### config.mk
export PLATFORM = asap7
export DESIGN_NAME = mandel_cfg_serializer
export DESIGN_NICKNAME = d
export VERILOG_FILES = /design/src/rtl/mandel_cfg_serializer.sv
export SDC_FILE = /design/constraint.sdc
export NUM_CORES = 1
export LEC_CHECK = 0
export BUFFER_PORTS_ARGS = -buffer_cell BUFx2_ASAP7_75t_R
export CAP_MARGIN = 15
export CORE_MARGIN = 3
export CORE_UTILIZATION = 38
export CORNER = TC
export DETAILED_ROUTE_END_ITERATION = 10
export PLACE_DENSITY_LB_ADDON = 0.05
export SETUP_SLACK_MARGIN = 40.0
export SYNTH_ARGS = -nofsm -noshare
export SYNTH_HDL_FRONTEND = slang
export SYNTH_SLANG_ARGS = --single-unit
### constraint.sdc
# times in ps, capacitances in fF
create_clock -name clk -period 350 [get_ports clk]
set_clock_uncertainty 20 [all_clocks]
set_input_delay 87.5 -clock clk [delete_from_list [all_inputs] [get_ports clk]]
set_output_delay 87.5 -clock clk [all_outputs]
set_load 10 [all_outputs]
### src/rtl/mandel_cfg_serializer.sv
// mandel_cfg_serializer: serialises a configuration word onto the sen/sclk/sdata link, LSB first.
module mandel_cfg_serializer #(
  parameter int WIDTH = 33,
  parameter int HALF_PERIOD = 4
) (
  input  logic             clk,
  input  logic             rst_n,
  input  logic             start,
  input  logic [WIDTH-1:0] cfg_word,
  output logic             busy,
  output logic             done,
  output logic             sen,
  output logic             sclk,
  output logic             sdata
);
  localparam int BW = $clog2(WIDTH + 1);
  localparam logic [7:0] PH_LAST = 8'(HALF_PERIOD - 1);
  localparam logic [BW-1:0] BIT_LAST = BW'(WIDTH - 1);
  typedef enum logic [2:0] {IDLE, LEAD, HIGH, LOW, TAIL} state_t;
  state_t state;
  logic [7:0] phase;
  logic [BW-1:0] bit_cnt;
  logic [WIDTH-1:0] shreg;
  logic ph_end;
  assign ph_end = phase == PH_LAST;
  always_ff @(posedge clk) begin
    if (!rst_n) begin
      state <= IDLE;
      phase <= '0;
      bit_cnt <= '0;
      shreg <= '0;
      busy <= 1'b0;
      done <= 1'b0;
      sen <= 1'b0;
      sclk <= 1'b0;
      sdata <= 1'b0;
    end else begin
      done <= 1'b0;
      phase <= (state == IDLE || ph_end) ? '0 : phase + 8'd1;
      case (state)
        IDLE: if (start) begin
          shreg <= cfg_word;
          sdata <= cfg_word[0];
          sen <= 1'b1;
          busy <= 1'b1;
          bit_cnt <= '0;
          state <= LEAD;
        end
        LEAD, LOW: if (ph_end) begin
          sclk <= 1'b1;
          state <= HIGH;
        end
        HIGH: if (ph_end) begin
          sclk <= 1'b0;
          bit_cnt <= bit_cnt + BW'(1);
          // next bit goes out on the same edge sclk falls, never on a rise
          if (bit_cnt == BIT_LAST) state <= TAIL;
          else begin
            shreg <= shreg >> 1;
            sdata <= shreg[1];
            state <= LOW;
          end
        end
        TAIL: if (ph_end) begin
          sen <= 1'b0;
          busy <= 1'b0;
          done <= 1'b1;
          sdata <= 1'b0;
          state <= IDLE;
        end
        default: state <= IDLE;
      endcase
    end
  end
endmodule

---- After elaboration in Yosys (flattened, before gate mapping) ----
Cells that the tools add are included.
storage, ports and cells
  input bits .............................. 36
  register bits after elaboration ......... 54
cells by class
  equal/unequal tests ..................... 11
  reduce and logical (&&, ||, !) cells .... 15
  bitwise gates (word level) .............. 1
  add/sub/neg operators ................... 2
  mux-type cells .......................... 23
operator list
  operator                                                                number
  33-bit 2-to-1 mux                                                       3
  33-bit one-hot mux with 2 select lines                                  1
  3-bit 2-to-1 mux                                                        5
  6-bit 2-to-1 mux                                                        2
  3-bit one-hot mux with 4 select lines                                   1
  6-bit one-hot mux with 2 select lines                                   1
  2-bit inequality test (second input constant)                           5
  3-bit AND reduction                                                     3
  8-bit by 1-bit adder with 8-bit output (second input constant)          1
  8-bit by 2-bit equality test with 1-bit output (second input constant)  1
  4-bit AND reduction                                                     2
  1-bit 2-to-1 mux                                                        7
  6-bit by 1-bit adder with 6-bit output (second input constant)          1
  3-bit by 2-bit equality test with 1-bit output (second input constant)  2
  6-bit equality test (second input constant)                             1
  2-bit nonzero test                                                      3
  5-bit AND reduction                                                     1
  1-bit one-hot mux with 2 select lines                                   2
  2-bit OR reduction                                                      2
  3-bit by 1-bit equality test with 1-bit output (second input constant)  1
  3-bit equality test (second input constant)                             1
  3-bit logical NOT                                                       1
  1-bit one-hot mux with 3 select lines                                   1
  3-bit nonzero test                                                      1
  other kinds (3)                                                         3

---- Depth between registers and ports, before layout ----
Gate-level depths: netlist of the first run.
  depth after elaboration ................. 4
  mapped depth ............................ 7
  gate-level depth less buffers ........... 5

---- Worst setup path after synthesis of the first run ----
Ideal clock, no wire load.
  path type ............................... register -> register
  start ................................... register phase[4]
  end ..................................... register shreg[2]
  setup slack ............................. 63.5 ps
  cell stages (with the launch flop) ...... 7
  arrival time ............................ 246.4 ps
  setup time .............................. 20.1 ps
  cells stage by stage .................... DFFHQNx1 AND4x1 AND5x2 AO21x2 BUFx3 AO21x1 OA211x2
on the way
  longest elaborated chain between the ends .. 3
RTL lines
  element                                         line  RTL
  start, declared                                 21    logic [7:0] phase;
  start signal, assigned                          39    phase <= (state == IDLE || ph_end) ? '0 : phase + 8'd1;
  8-bit by 2-bit equality test with 1-bit output  25    assign ph_end = phase == PH_LAST;
  2-bit inequality test (no source line)          --
  4-bit AND reduction (no source line)            --
  end signal, assigned                            42    shreg <= cfg_word;
  end signal, assigned                            59    shreg <= shreg >> 1;
  end, declared                                   23    logic [WIDTH-1:0] shreg;
No other way between the ends.
A chain may end at the register's enable or synchronous reset.

---- Worst setup path after layout of the first run ----
  start ................................... register phase[6]
  end ..................................... register shreg[14]
Same word-level chain as after synthesis.

==> out/qor.yml, run 1 <==
place:
  port_buffers: 40
  routabilityCongestion: 0.517
  dp_hpwl_um: 611
  postPlaceCellArea_um2: 44.1
  dp_cells: 433
layout:
  synthToLayoutAreaGrowth_pct: 14.2
  drive_above_1_share_pct: 34.0
  n_antenna_cell: 0
  fin_cells: 450
  fin_area_um2: 46.1
  num-fill-cells: 562
  finalNetCount: 411
clocking:
  ctsRootBufferMaster: "BUFx2"
  cts.sinks: 53
  cts_buffers: 5
  cts_max_path_buffers: 2
  cts_tree: "built"
  ctsHoldBuffers: 0
  clk_latency_ps: 59
  clkTransAtPathRegs_ps: 48
  h-tree-depth: 2
routing:
  first_iter_violations: 43
  dr_total_vias: 2994
  ant_nets: 0
  drtPass1Iterations: 4
  drc: 0
  wl_per_cell_um: 2.04
  wl_um: 917
  m2_length_um: 375
  wl_m3_um: 410
  drt-vias-per-instance: 6.65
  m4_length_um: 71
worst_hold_path:
  hold_class: "in2reg"
  hp-start: "cfg_word[32]"
critical_path:
  worstSetupPathType: "reg2reg"
  max_stage_delay_ps: 64
  r2r-end: "shreg[14]"
  arrival_ps: 327
  cp_top_family: "compound AO/OA/AOI/OAI gates"
  crit_cells: 6
  crit_start: "phase[6]"
  worstSetupEndpoint: "shreg[14]"
  worstRegToRegCells: 6
  critPathLaunchType: "flip-flop"
  cp_num_buf_inv: 1
  slowest_stage: "DFFHQNx1"
  crit_chain: "AND4x1 -> AND5x2 -> AO21x2 -> BUFx6f -> AO21x1 -> OA211x2"
  end_kind: "flip-flop"
  cp_max_fo: 18
  r2r_start: "phase[6]"
  critPathRequiredTime_ps: 378
  rrSetupSlack_ps: 51
global_routing:
  grt_pass1_wl_um: 1400
  grt_pass1_vias: 2781
  grt_overflow: 0
  groute.usage.overall_pct: 4.07
  grt_max_degree: 71
floorplanning:
  die-area_um2: 266
  die_w_um: 16.3
  num_rows: 37
  core_area_um2: 102
  die_y_um: 16.3
  initial_utilization_pct: 39.4
  ios: 41
yosys:
  syn_avg_cell_area_um2: 0.119
  syn-instance-count: 339
  netlist_area_um2: 40.4
  ys_warn_count: 1
  syn_nets: 375
  synth-seq-cells: 53
  ys_seq_area_share_pct: 38.3
  netlist-cell-type-count: 27
sta:
  finalSetupViolCount: 0
  rsz0062_at_grt: "false"
  finalMaxSlewViolations: 0
  slew-limit-headroom_pct: 70.8
  finalSetupTns_ps: 0
  finalCritPeriodShare_pct: 85.6
  hold_viol: 0
  max_freq_ghz: 3.34
  period_minus_slack_ps: 299
  worstMarginPinSlew_ps: 93.5
  hold_slack_ps: 25.1
power:
  power.total_uw: 368
  p_per_area_nw_per_um2: 7980
  vdd_drop_max_mv: 2.52
  leakage_uw: 0.0409
job:
  drv_cap: 0
status:
  outcome: "completed"
[report_power, final]
part / switching [µW] / total [µW] / internal (µW) / leakage (µW)
clock: 58.0 / 106 / 48.5 / 0.00119
sequential: 3.51 / 193 / 190 / 0.0119
combinational: 34.1 / 67.8 / 33.7 / 0.0278
total: 95.6 / 368 / 272 / 0.0409
[what timing repair did]
item | 4_1_cts | 5_1_grt
cloned | 1 | 0
gates resized for setup | 3 | 5
endpoints found under the setup margin | 32 | 35
setup buffers | 4 | 4
[layout by cell type (no fill, tap or decap), types with 2 or more instances in the layout]
cell and count:
BUFx6f 3, OR2x2 5, OAI21x1 6, AND3x1 42, NAND2x2 2, AND4x1 3, AND2x2 10, XOR2x2 2
BUFx2 47, OA211x2 33, DFFHQNx1 52, OR3x1 4, AOI21x1 2, BUFx3 12, OR4x1 2, NOR2x1 7
AO21x1 68, AND5x1 5, OA21x2 8, INVx1 44, NAND2x1 9
[cells in the mapped netlist, drive strengths merged]
cell    number  area [µm²]
AO21        69        6.05
DFFHQN      53        15.5
INV         45        2.00
AND3        42        3.67
OA211       33        3.85
BUF         28        2.14
AND2        10       0.875
NAND2       10       0.933
OA21         8       0.816
NOR2         7       0.612
AND5         6       0.875
OAI21        6       0.700
OR2          5       0.437
OR3          4       0.350
AND4         3       0.306
AOI21        2       0.233
OR4          2       0.204
XOR2         2       0.321
AO22         1       0.131
AO32         1       0.117
NAND3        1       0.160
OR5          1       0.117
[cell type report]
class | count | area [µm²] | share of cell area [%]
Sequential cell | 53 | 15.5 | 33.6
Inverter | 45 | 2.00 | 4.33
Multi-Input combinational cell | 214 | 20.9 | 45.4
Tap cell | 74 | 2.16 | 4.68
Timing Repair Buffer | 56 | 4.61 | 10.0
Clock buffer | 8 | 0.948 | 2.06
[kinds of logic after synthesis]
logic type / after synthesis / synth area share (%)
compound gates: 120 / 29.5
simple gates: 91 / 21.2
buf+inv: 73 / 10.3
flops: 53 / 38.3
xor+xnor: 2 / 0.795
[registers in the layout, indices dropped and copies added (netlist names)]
name and cells:
shreg 32, done 1, state 3, sclk 1
phase 8, bit_cnt 6, sdata 1, sen 1
[per-layer routing]
metal / GRT usage, % / up-vias / part of all wire, %
M5: 1.88 / 0 / 6.4
M3: 7.33 / 127 / 45
M7: 0 / - / 0
M4: 1.51 / 31 / 7.7
M2: 9.18 / 1586 / 41
M6: 0 / 0 / 0
M1: - / 1250 / -
[worst min path at each step]
stage | slack [ps] | to | cells past startpoint
after CTS | 23 | shreg[32] | 2
after detailed placement | 49 | phase[5] | 2
final | 25 | shreg[32] | 2
after global placement | 50 | phase[5] | 2
after floorplan | 46 | phase[3] | 2
after global routing | 21 | shreg[32] | 2
[worst reg2reg max path, stage delays in order (launching register included)]
cell      delay [ps]
DFFHQNx1          64
AND4x1            38
AND5x2            47
AO21x2            37
BUFx6f            31
AO21x1            25
OA211x2           26
[per-stage QoR]
stage                     worst slack [ps]  utilization, %
after global placement                37.2            43.0
final                                 50.5            45.0
after detailed placement              36.7            43.0
after global routing                  40.2            45.0
after floorplan                       63.5               -
after CTS                             41.6            44.5
No activity file was read; power rests on OpenSTA's default activity.
==> run 2, diff against run 1 <==
--- a/config.mk
+++ b/config.mk
@@ -7,7 +7,7 @@
 export LEC_CHECK = 0
 export BUFFER_PORTS_ARGS = -buffer_cell BUFx2_ASAP7_75t_R
 export CAP_MARGIN = 15
-export CORE_MARGIN = 3
+export CORE_MARGIN = 0.5
 export CORE_UTILIZATION = 38
 export CORNER = TC
 export DETAILED_ROUTE_END_ITERATION = 10
==> out/qor.yml, run 2 (synthesized netlist as in run 1, its figures left out) <==
status:
  outcome: "completed"
floorplanning:
  num_rows: 38  # +2.7%
  core_area_um2: 105  # +2.7%
  die_y_um: 11.3  # -31%
  ios: 41  # unchanged
  die_w_um: 11.3  # -31%
  initial_utilization_pct: 38.3  # -1.0 points
  die-area_um2: 128  # -52%
clocking:
  cts_buffers: 5  # unchanged
  cts_tree: "built"
  clkTransAtPathRegs_ps: 48  # about the same
  ctsRootBufferMaster: "BUFx2"
  cts.sinks: 53  # unchanged
  ctsHoldBuffers: 0  # unchanged
  clk_latency_ps: 60  # about the same
  h-tree-depth: 2  # unchanged
  cts_max_path_buffers: 2  # unchanged
layout:
  largest_register: "shreg"
  final_cell_mix: "AO21x1, DFFHQNx1, BUFx2"
  fin_area_um2: 46.6  # +1.0%
  fin_cells: 454  # +0.89%
  n_antenna_cell: 0  # unchanged
  largest_register_ffs: 32  # unchanged
  top_regs: "shreg: 32 flops, phase: 8 flops, bit_cnt: 6 flops"
  finalNetCount: 413  # +0.49%
  drive_above_1_share_pct: 34.7  # +0.61 points
  num-fill-cells: 572  # +1.8%
  final_common_cell: "AO21x1"
  synthToLayoutAreaGrowth_pct: 15.4
critical_path:
  max_stage_delay_ps: 69  # +5 ps
  arrival_ps: 340  # +13 ps
  slowest_stage: "DFFHQNx1"
  end_kind: "flip-flop"
  critPathLaunchType: "flip-flop"
  cp_max_fo: 22  # +4
  worstSetupPathType: "reg2reg"
  cp_top_family: "simple AND/OR/NAND/NOR gates"
  crit_chain: "AND4x1 -> AND5x2 -> AO21x2 -> BUFx6f -> AO21x1 -> OA211x2"
  critPathRequiredTime_ps: 379  # +2 ps
  cp_num_buf_inv: 1  # unchanged
global_routing:
  grt_max_degree: 36  # -49%
  grt_overflow: 0  # unchanged
  grt_pass1_wl_um: 1320  # -6.0%
  groute.usage.overall_pct: 8.19  # +4.1 points
  grt_pass1_vias: 2874  # +3.3%
sta:
  finalSetupTns_ps: 0  # unchanged
  max_freq_ghz: 3.22  # -3.5%
  slew-limit-headroom_pct: 71.6  # +0.76 points
  worstMarginPinSlew_ps: 91.0  # -2.43 ps
  period_minus_slack_ps: 310  # +10.9 ps
  rsz0062_at_grt: "true"
  hold_viol: 0  # unchanged
  finalSetupViolCount: 0  # unchanged
  finalCritPeriodShare_pct: 88.7  # +3.1 points
  finalMaxSlewViolations: 0  # unchanged
place:
  dp_hpwl_um: 514  # -16%
  dp_cells: 437  # +0.92%
  routabilityCongestion: 0.509  # -1.5%
  port_buffers: 40  # unchanged
  postPlaceCellArea_um2: 44.3  # +0.40%
routing:
  dr_total_vias: 3013  # +0.63%
  wl_um: 813  # -11%
  first_iter_violations: 78  # +81%
  drt-vias-per-instance: 6.64  # -0.25%
  ant_nets: 0  # unchanged
  drc: 0  # unchanged
  drtPass1Iterations: 3  # -1
  wl_per_cell_um: 1.79  # -12%
power:
  p_per_area_nw_per_um2: 8350  # +4.6%
  vdd_drop_max_mv: 2.55  # +1.3%
  leakage_uw: 0.0415  # +1.5%
  power.total_uw: 389  # +5.7%
job:
  drv_cap: 0  # unchanged
worst_hold_path:
  hold_class: "in2reg"
[run 2: layout make-up]
| type | instances | area, µm² | area share [%] |
|---|---|---|---|
| multi-input cells | 214 | 21.0 | 45.2 |
| repair buffers | 58 | 4.64 | 9.96 |
| clock buffers | 8 | 1.21 | 2.60 |
| well taps | 76 | 2.22 | 4.76 |
| inverters | 45 | 2.00 | 4.29 |
| flip-flops and latches | 53 | 15.5 | 33.2 |
[run 2: path summary, 6_finish.rpt]
kind           startpoint        end  slack [ps]  depth (start not counted)
min reg2reg      phase[6]   phase[6]          49                          2
max              phase[6]  shreg[30]          40                          6
max reg2reg      phase[6]  shreg[30]          40                          6
min          cfg_word[32]  shreg[32]          24                          2
[run 2: report_power, final]
part           switching, µW  internal (µW)  leakage [µW]
Combinational           34.5           33.5        0.0279
Clock                   60.0           66.8       0.00167
Sequential              3.71            190        0.0119
Total                   98.2            290        0.0415
[run 2: through the flow]
step / util, % / setup WS [ps] / hold slack [ps]
after floorplan: - / 63.5 / 46.3
after global placement: 42.1 / 34.4 / 49.3
after detailed placement: 42.1 / 34.4 / 48.9
after CTS: 43.7 / 43.1 / 22.1
after global routing: 44.2 / 37.6 / 20.1
final: 44.2 / 39.6 / 24.3
[run 2: repair_timing]
action	4_1_cts	5_1_grt
gates cloned	1	0
setup endpoints to repair	33	33
endpoints found under the hold margin	0	0
pin swaps	1	0
resized for setup	5	2
setup buffers	3	5
[run 2: layer usage]
layer | GRT usage (%) | routed length (µm) | up-vias
M4 | 2.44 | 49 | 29
M3 | 16.0 | 399 | 106
M1 | - | - | 1254
M2 | 19.8 | 350 | 1624
M5 | 1.73 | 14 | 0
M7 | 0 | 0 | -
M6 | 0 | 0 | 0
==> run 3, diff against run 2 <==
--- a/config.mk
+++ b/config.mk
@@ -5,14 +5,13 @@
 export SDC_FILE = /design/constraint.sdc
 export NUM_CORES = 1
 export LEC_CHECK = 0
-export BUFFER_PORTS_ARGS = -buffer_cell BUFx2_ASAP7_75t_R
 export CAP_MARGIN = 15
 export CORE_MARGIN = 0.5
 export CORE_UTILIZATION = 38
 export CORNER = TC
 export DETAILED_ROUTE_END_ITERATION = 10
+export DONT_BUFFER_PORTS = 1
 export PLACE_DENSITY_LB_ADDON = 0.05
-export SETUP_SLACK_MARGIN = 40.0
 export SYNTH_ARGS = -nofsm -noshare
 export SYNTH_HDL_FRONTEND = slang
 export SYNTH_SLANG_ARGS = --single-unit
==> out/qor.yml, run 3 (synthesized netlist as in run 1, its figures left out) <==
clocking:
  h-tree-depth: 2  # unchanged
  cts.sinks: 53  # unchanged
  cts_buffers: 5  # unchanged
  postCtsSetupRepairBufs: 0  # -3
  clk_latency_ps: 59  # about the same
  cts-resized-gates: 0  # -5
  ctsRootBufferMaster: "BUFx2"
  clkTransAtPathRegs_ps: 45  # -3 ps
  cts_max_path_buffers: 2  # unchanged
  ctsHoldBuffers: 0  # unchanged
  cts_tree: "built"
layout:
  synthToLayoutAreaGrowth_pct: 4.95
  top_regs: "shreg: 32 flops, phase: 8 flops, bit_cnt: 6 flops"
  final_common_cell: "AO21x1"
  largest_register_ffs: 32  # unchanged
  multi_input_area_um2: 20.8  # -1.2%
  register_area_um2: 15.5  # about the same
  drive_above_1_share_pct: 24.5  # -10 points
  n_antenna_cell: 0  # unchanged
  fin_cells: 406  # -11%
  fin_area_um2: 42.4  # -9.0%
  largest_register: "shreg"
  final_cell_mix: "AO21x1, DFFHQNx1, INVx1"
  num-fill-cells: 561  # -1.9%
  finalNetCount: 365  # -12%
routing:
  ant_nets: 0  # unchanged
  wl_per_cell_um: 1.89  # +5.8%
  wl_um: 769  # -5.4%
  dr_total_vias: 2786  # -7.5%
  drtPass1Iterations: 4  # +1
  drt-vias-per-instance: 6.86  # +3.4%
  first_iter_violations: 107  # +37%
  drc: 0  # unchanged
floorplanning:
  die-area_um2: 128  # unchanged
  initial_utilization_pct: 38.3  # unchanged
  num_rows: 38  # unchanged
  ios: 41  # unchanged
  die_y_um: 11.3  # unchanged
  die_w_um: 11.3  # unchanged
  core_area_um2: 105  # unchanged
sta:
  finalSetupTns_ps: 0  # unchanged
  worstMarginPinSlew_ps: 120  # +28.5 ps
  finalMaxSlewViolations: 0  # unchanged
  finalCritPeriodShare_pct: 96.2  # +7.5 points
  max_freq_ghz: 2.97  # -7.8%
  period_minus_slack_ps: 337  # +26.3 ps
  finalSetupViolCount: 0  # unchanged
  rsz0062_at_grt: "false"
  slew-limit-headroom_pct: 62.6  # -8.9 points
  hold_viol: 0  # unchanged
critical_path:
  r2r-end: "shreg[27]"
  arrival_ps: 362  # +22 ps
  end_kind: "flip-flop"
  worstSetupEndpoint: "shreg[27]"
  cp_max_fo: 33  # +50%
  crit_chain: "NOR2x1 -> AND5x2 -> AO21x2 -> NAND2x2 -> OA211x2"
  crit_start: "phase[1]"
  cp_num_buf_inv: 0  # -1
  r2r_start: "phase[1]"
  worstSetupPathType: "reg2reg"
  crit_cells: 5  # -1
  slowest_stage: "DFFHQNx1"
  cp_top_family: "simple AND/OR/NAND/NOR gates"
  critPathLaunchType: "flip-flop"
  critPathRequiredTime_ps: 375  # -4 ps
  worstRegToRegCells: 5  # -1
  rrSetupSlack_ps: 13  # -26 ps
  max_stage_delay_ps: 78  # +10 ps
place:
  postPlaceCellArea_um2: 41.5  # -6.3%
  dp_hpwl_um: 483  # -6.1%
  routabilityCongestion: 0.534  # +4.8%
  port_buffers: 0  # -100%
  dp_cells: 398  # -8.9%
worst_hold_path:
  hold_class: "in2reg"
status:
  outcome: "completed"
global_routing:
  grt_pass1_vias: 2673  # -7.0%
  grt_max_degree: 48  # +33%
  grt_overflow: 0  # unchanged
  grt_pass1_wl_um: 1230  # -6.8%
  groute.usage.overall_pct: 7.58  # -0.61 points
power:
  p_per_area_nw_per_um2: 8210  # -1.6%
  leakage_uw: 0.0363  # -13%
  vdd_drop_max_mv: 2.07  # -19%
job:
  drv_cap: 0  # unchanged
run 3: changes by cell type in the layout (fill, tap and decap cells not counted), sizes merged:
cell and delta:
NAND2 -1, BUF -47
run 3: worst min path at each step:
stage,depth (start not counted),startpoint,to
floorplan,2,phase[3],phase[3]
global placement,2,phase[3],phase[3]
detailed placement,2,phase[3],phase[3]
CTS,1,rst_n,bit_cnt[4]
global route,1,rst_n,phase[1]
finish,1,rst_n,phase[1]
run 3: area by class of cell:
type                    instances  area share (%)
clock buffers                   8            2.00
inverters                      45            4.72
multi-input cells             213            49.0
flip-flops and latches         53            36.5
well taps                      76            5.23
repair buffers                 11            2.55
run 3: stage by stage:
stage	worst slack (ps)	hold WS [ps]	utilization (%)	power [µW]
6_report	13.3	4.27	40.2	348
4_1_cts	15.0	2.04	40.2	351
3_3_place_gp	19.9	49.3	39.4	258
3_5_place_dp	17.8	48.9	39.4	258
2_1_floorplan	63.5	46.3	-	257
5_1_grt	1.61	0.150	40.2	359
run 3: report_power, final:
group	switching (µW)	internal (µW)
Clock	56.6	41.4
Combinational	29.3	27.3
Sequential	3.41	190
run 3: layer usage:
layer	track usage (%)	wire length (µm)
M2	17.4	334
M3	14.9	359
M4	2.57	49
M5	2.29	25
M6	0	0
M7	0	0
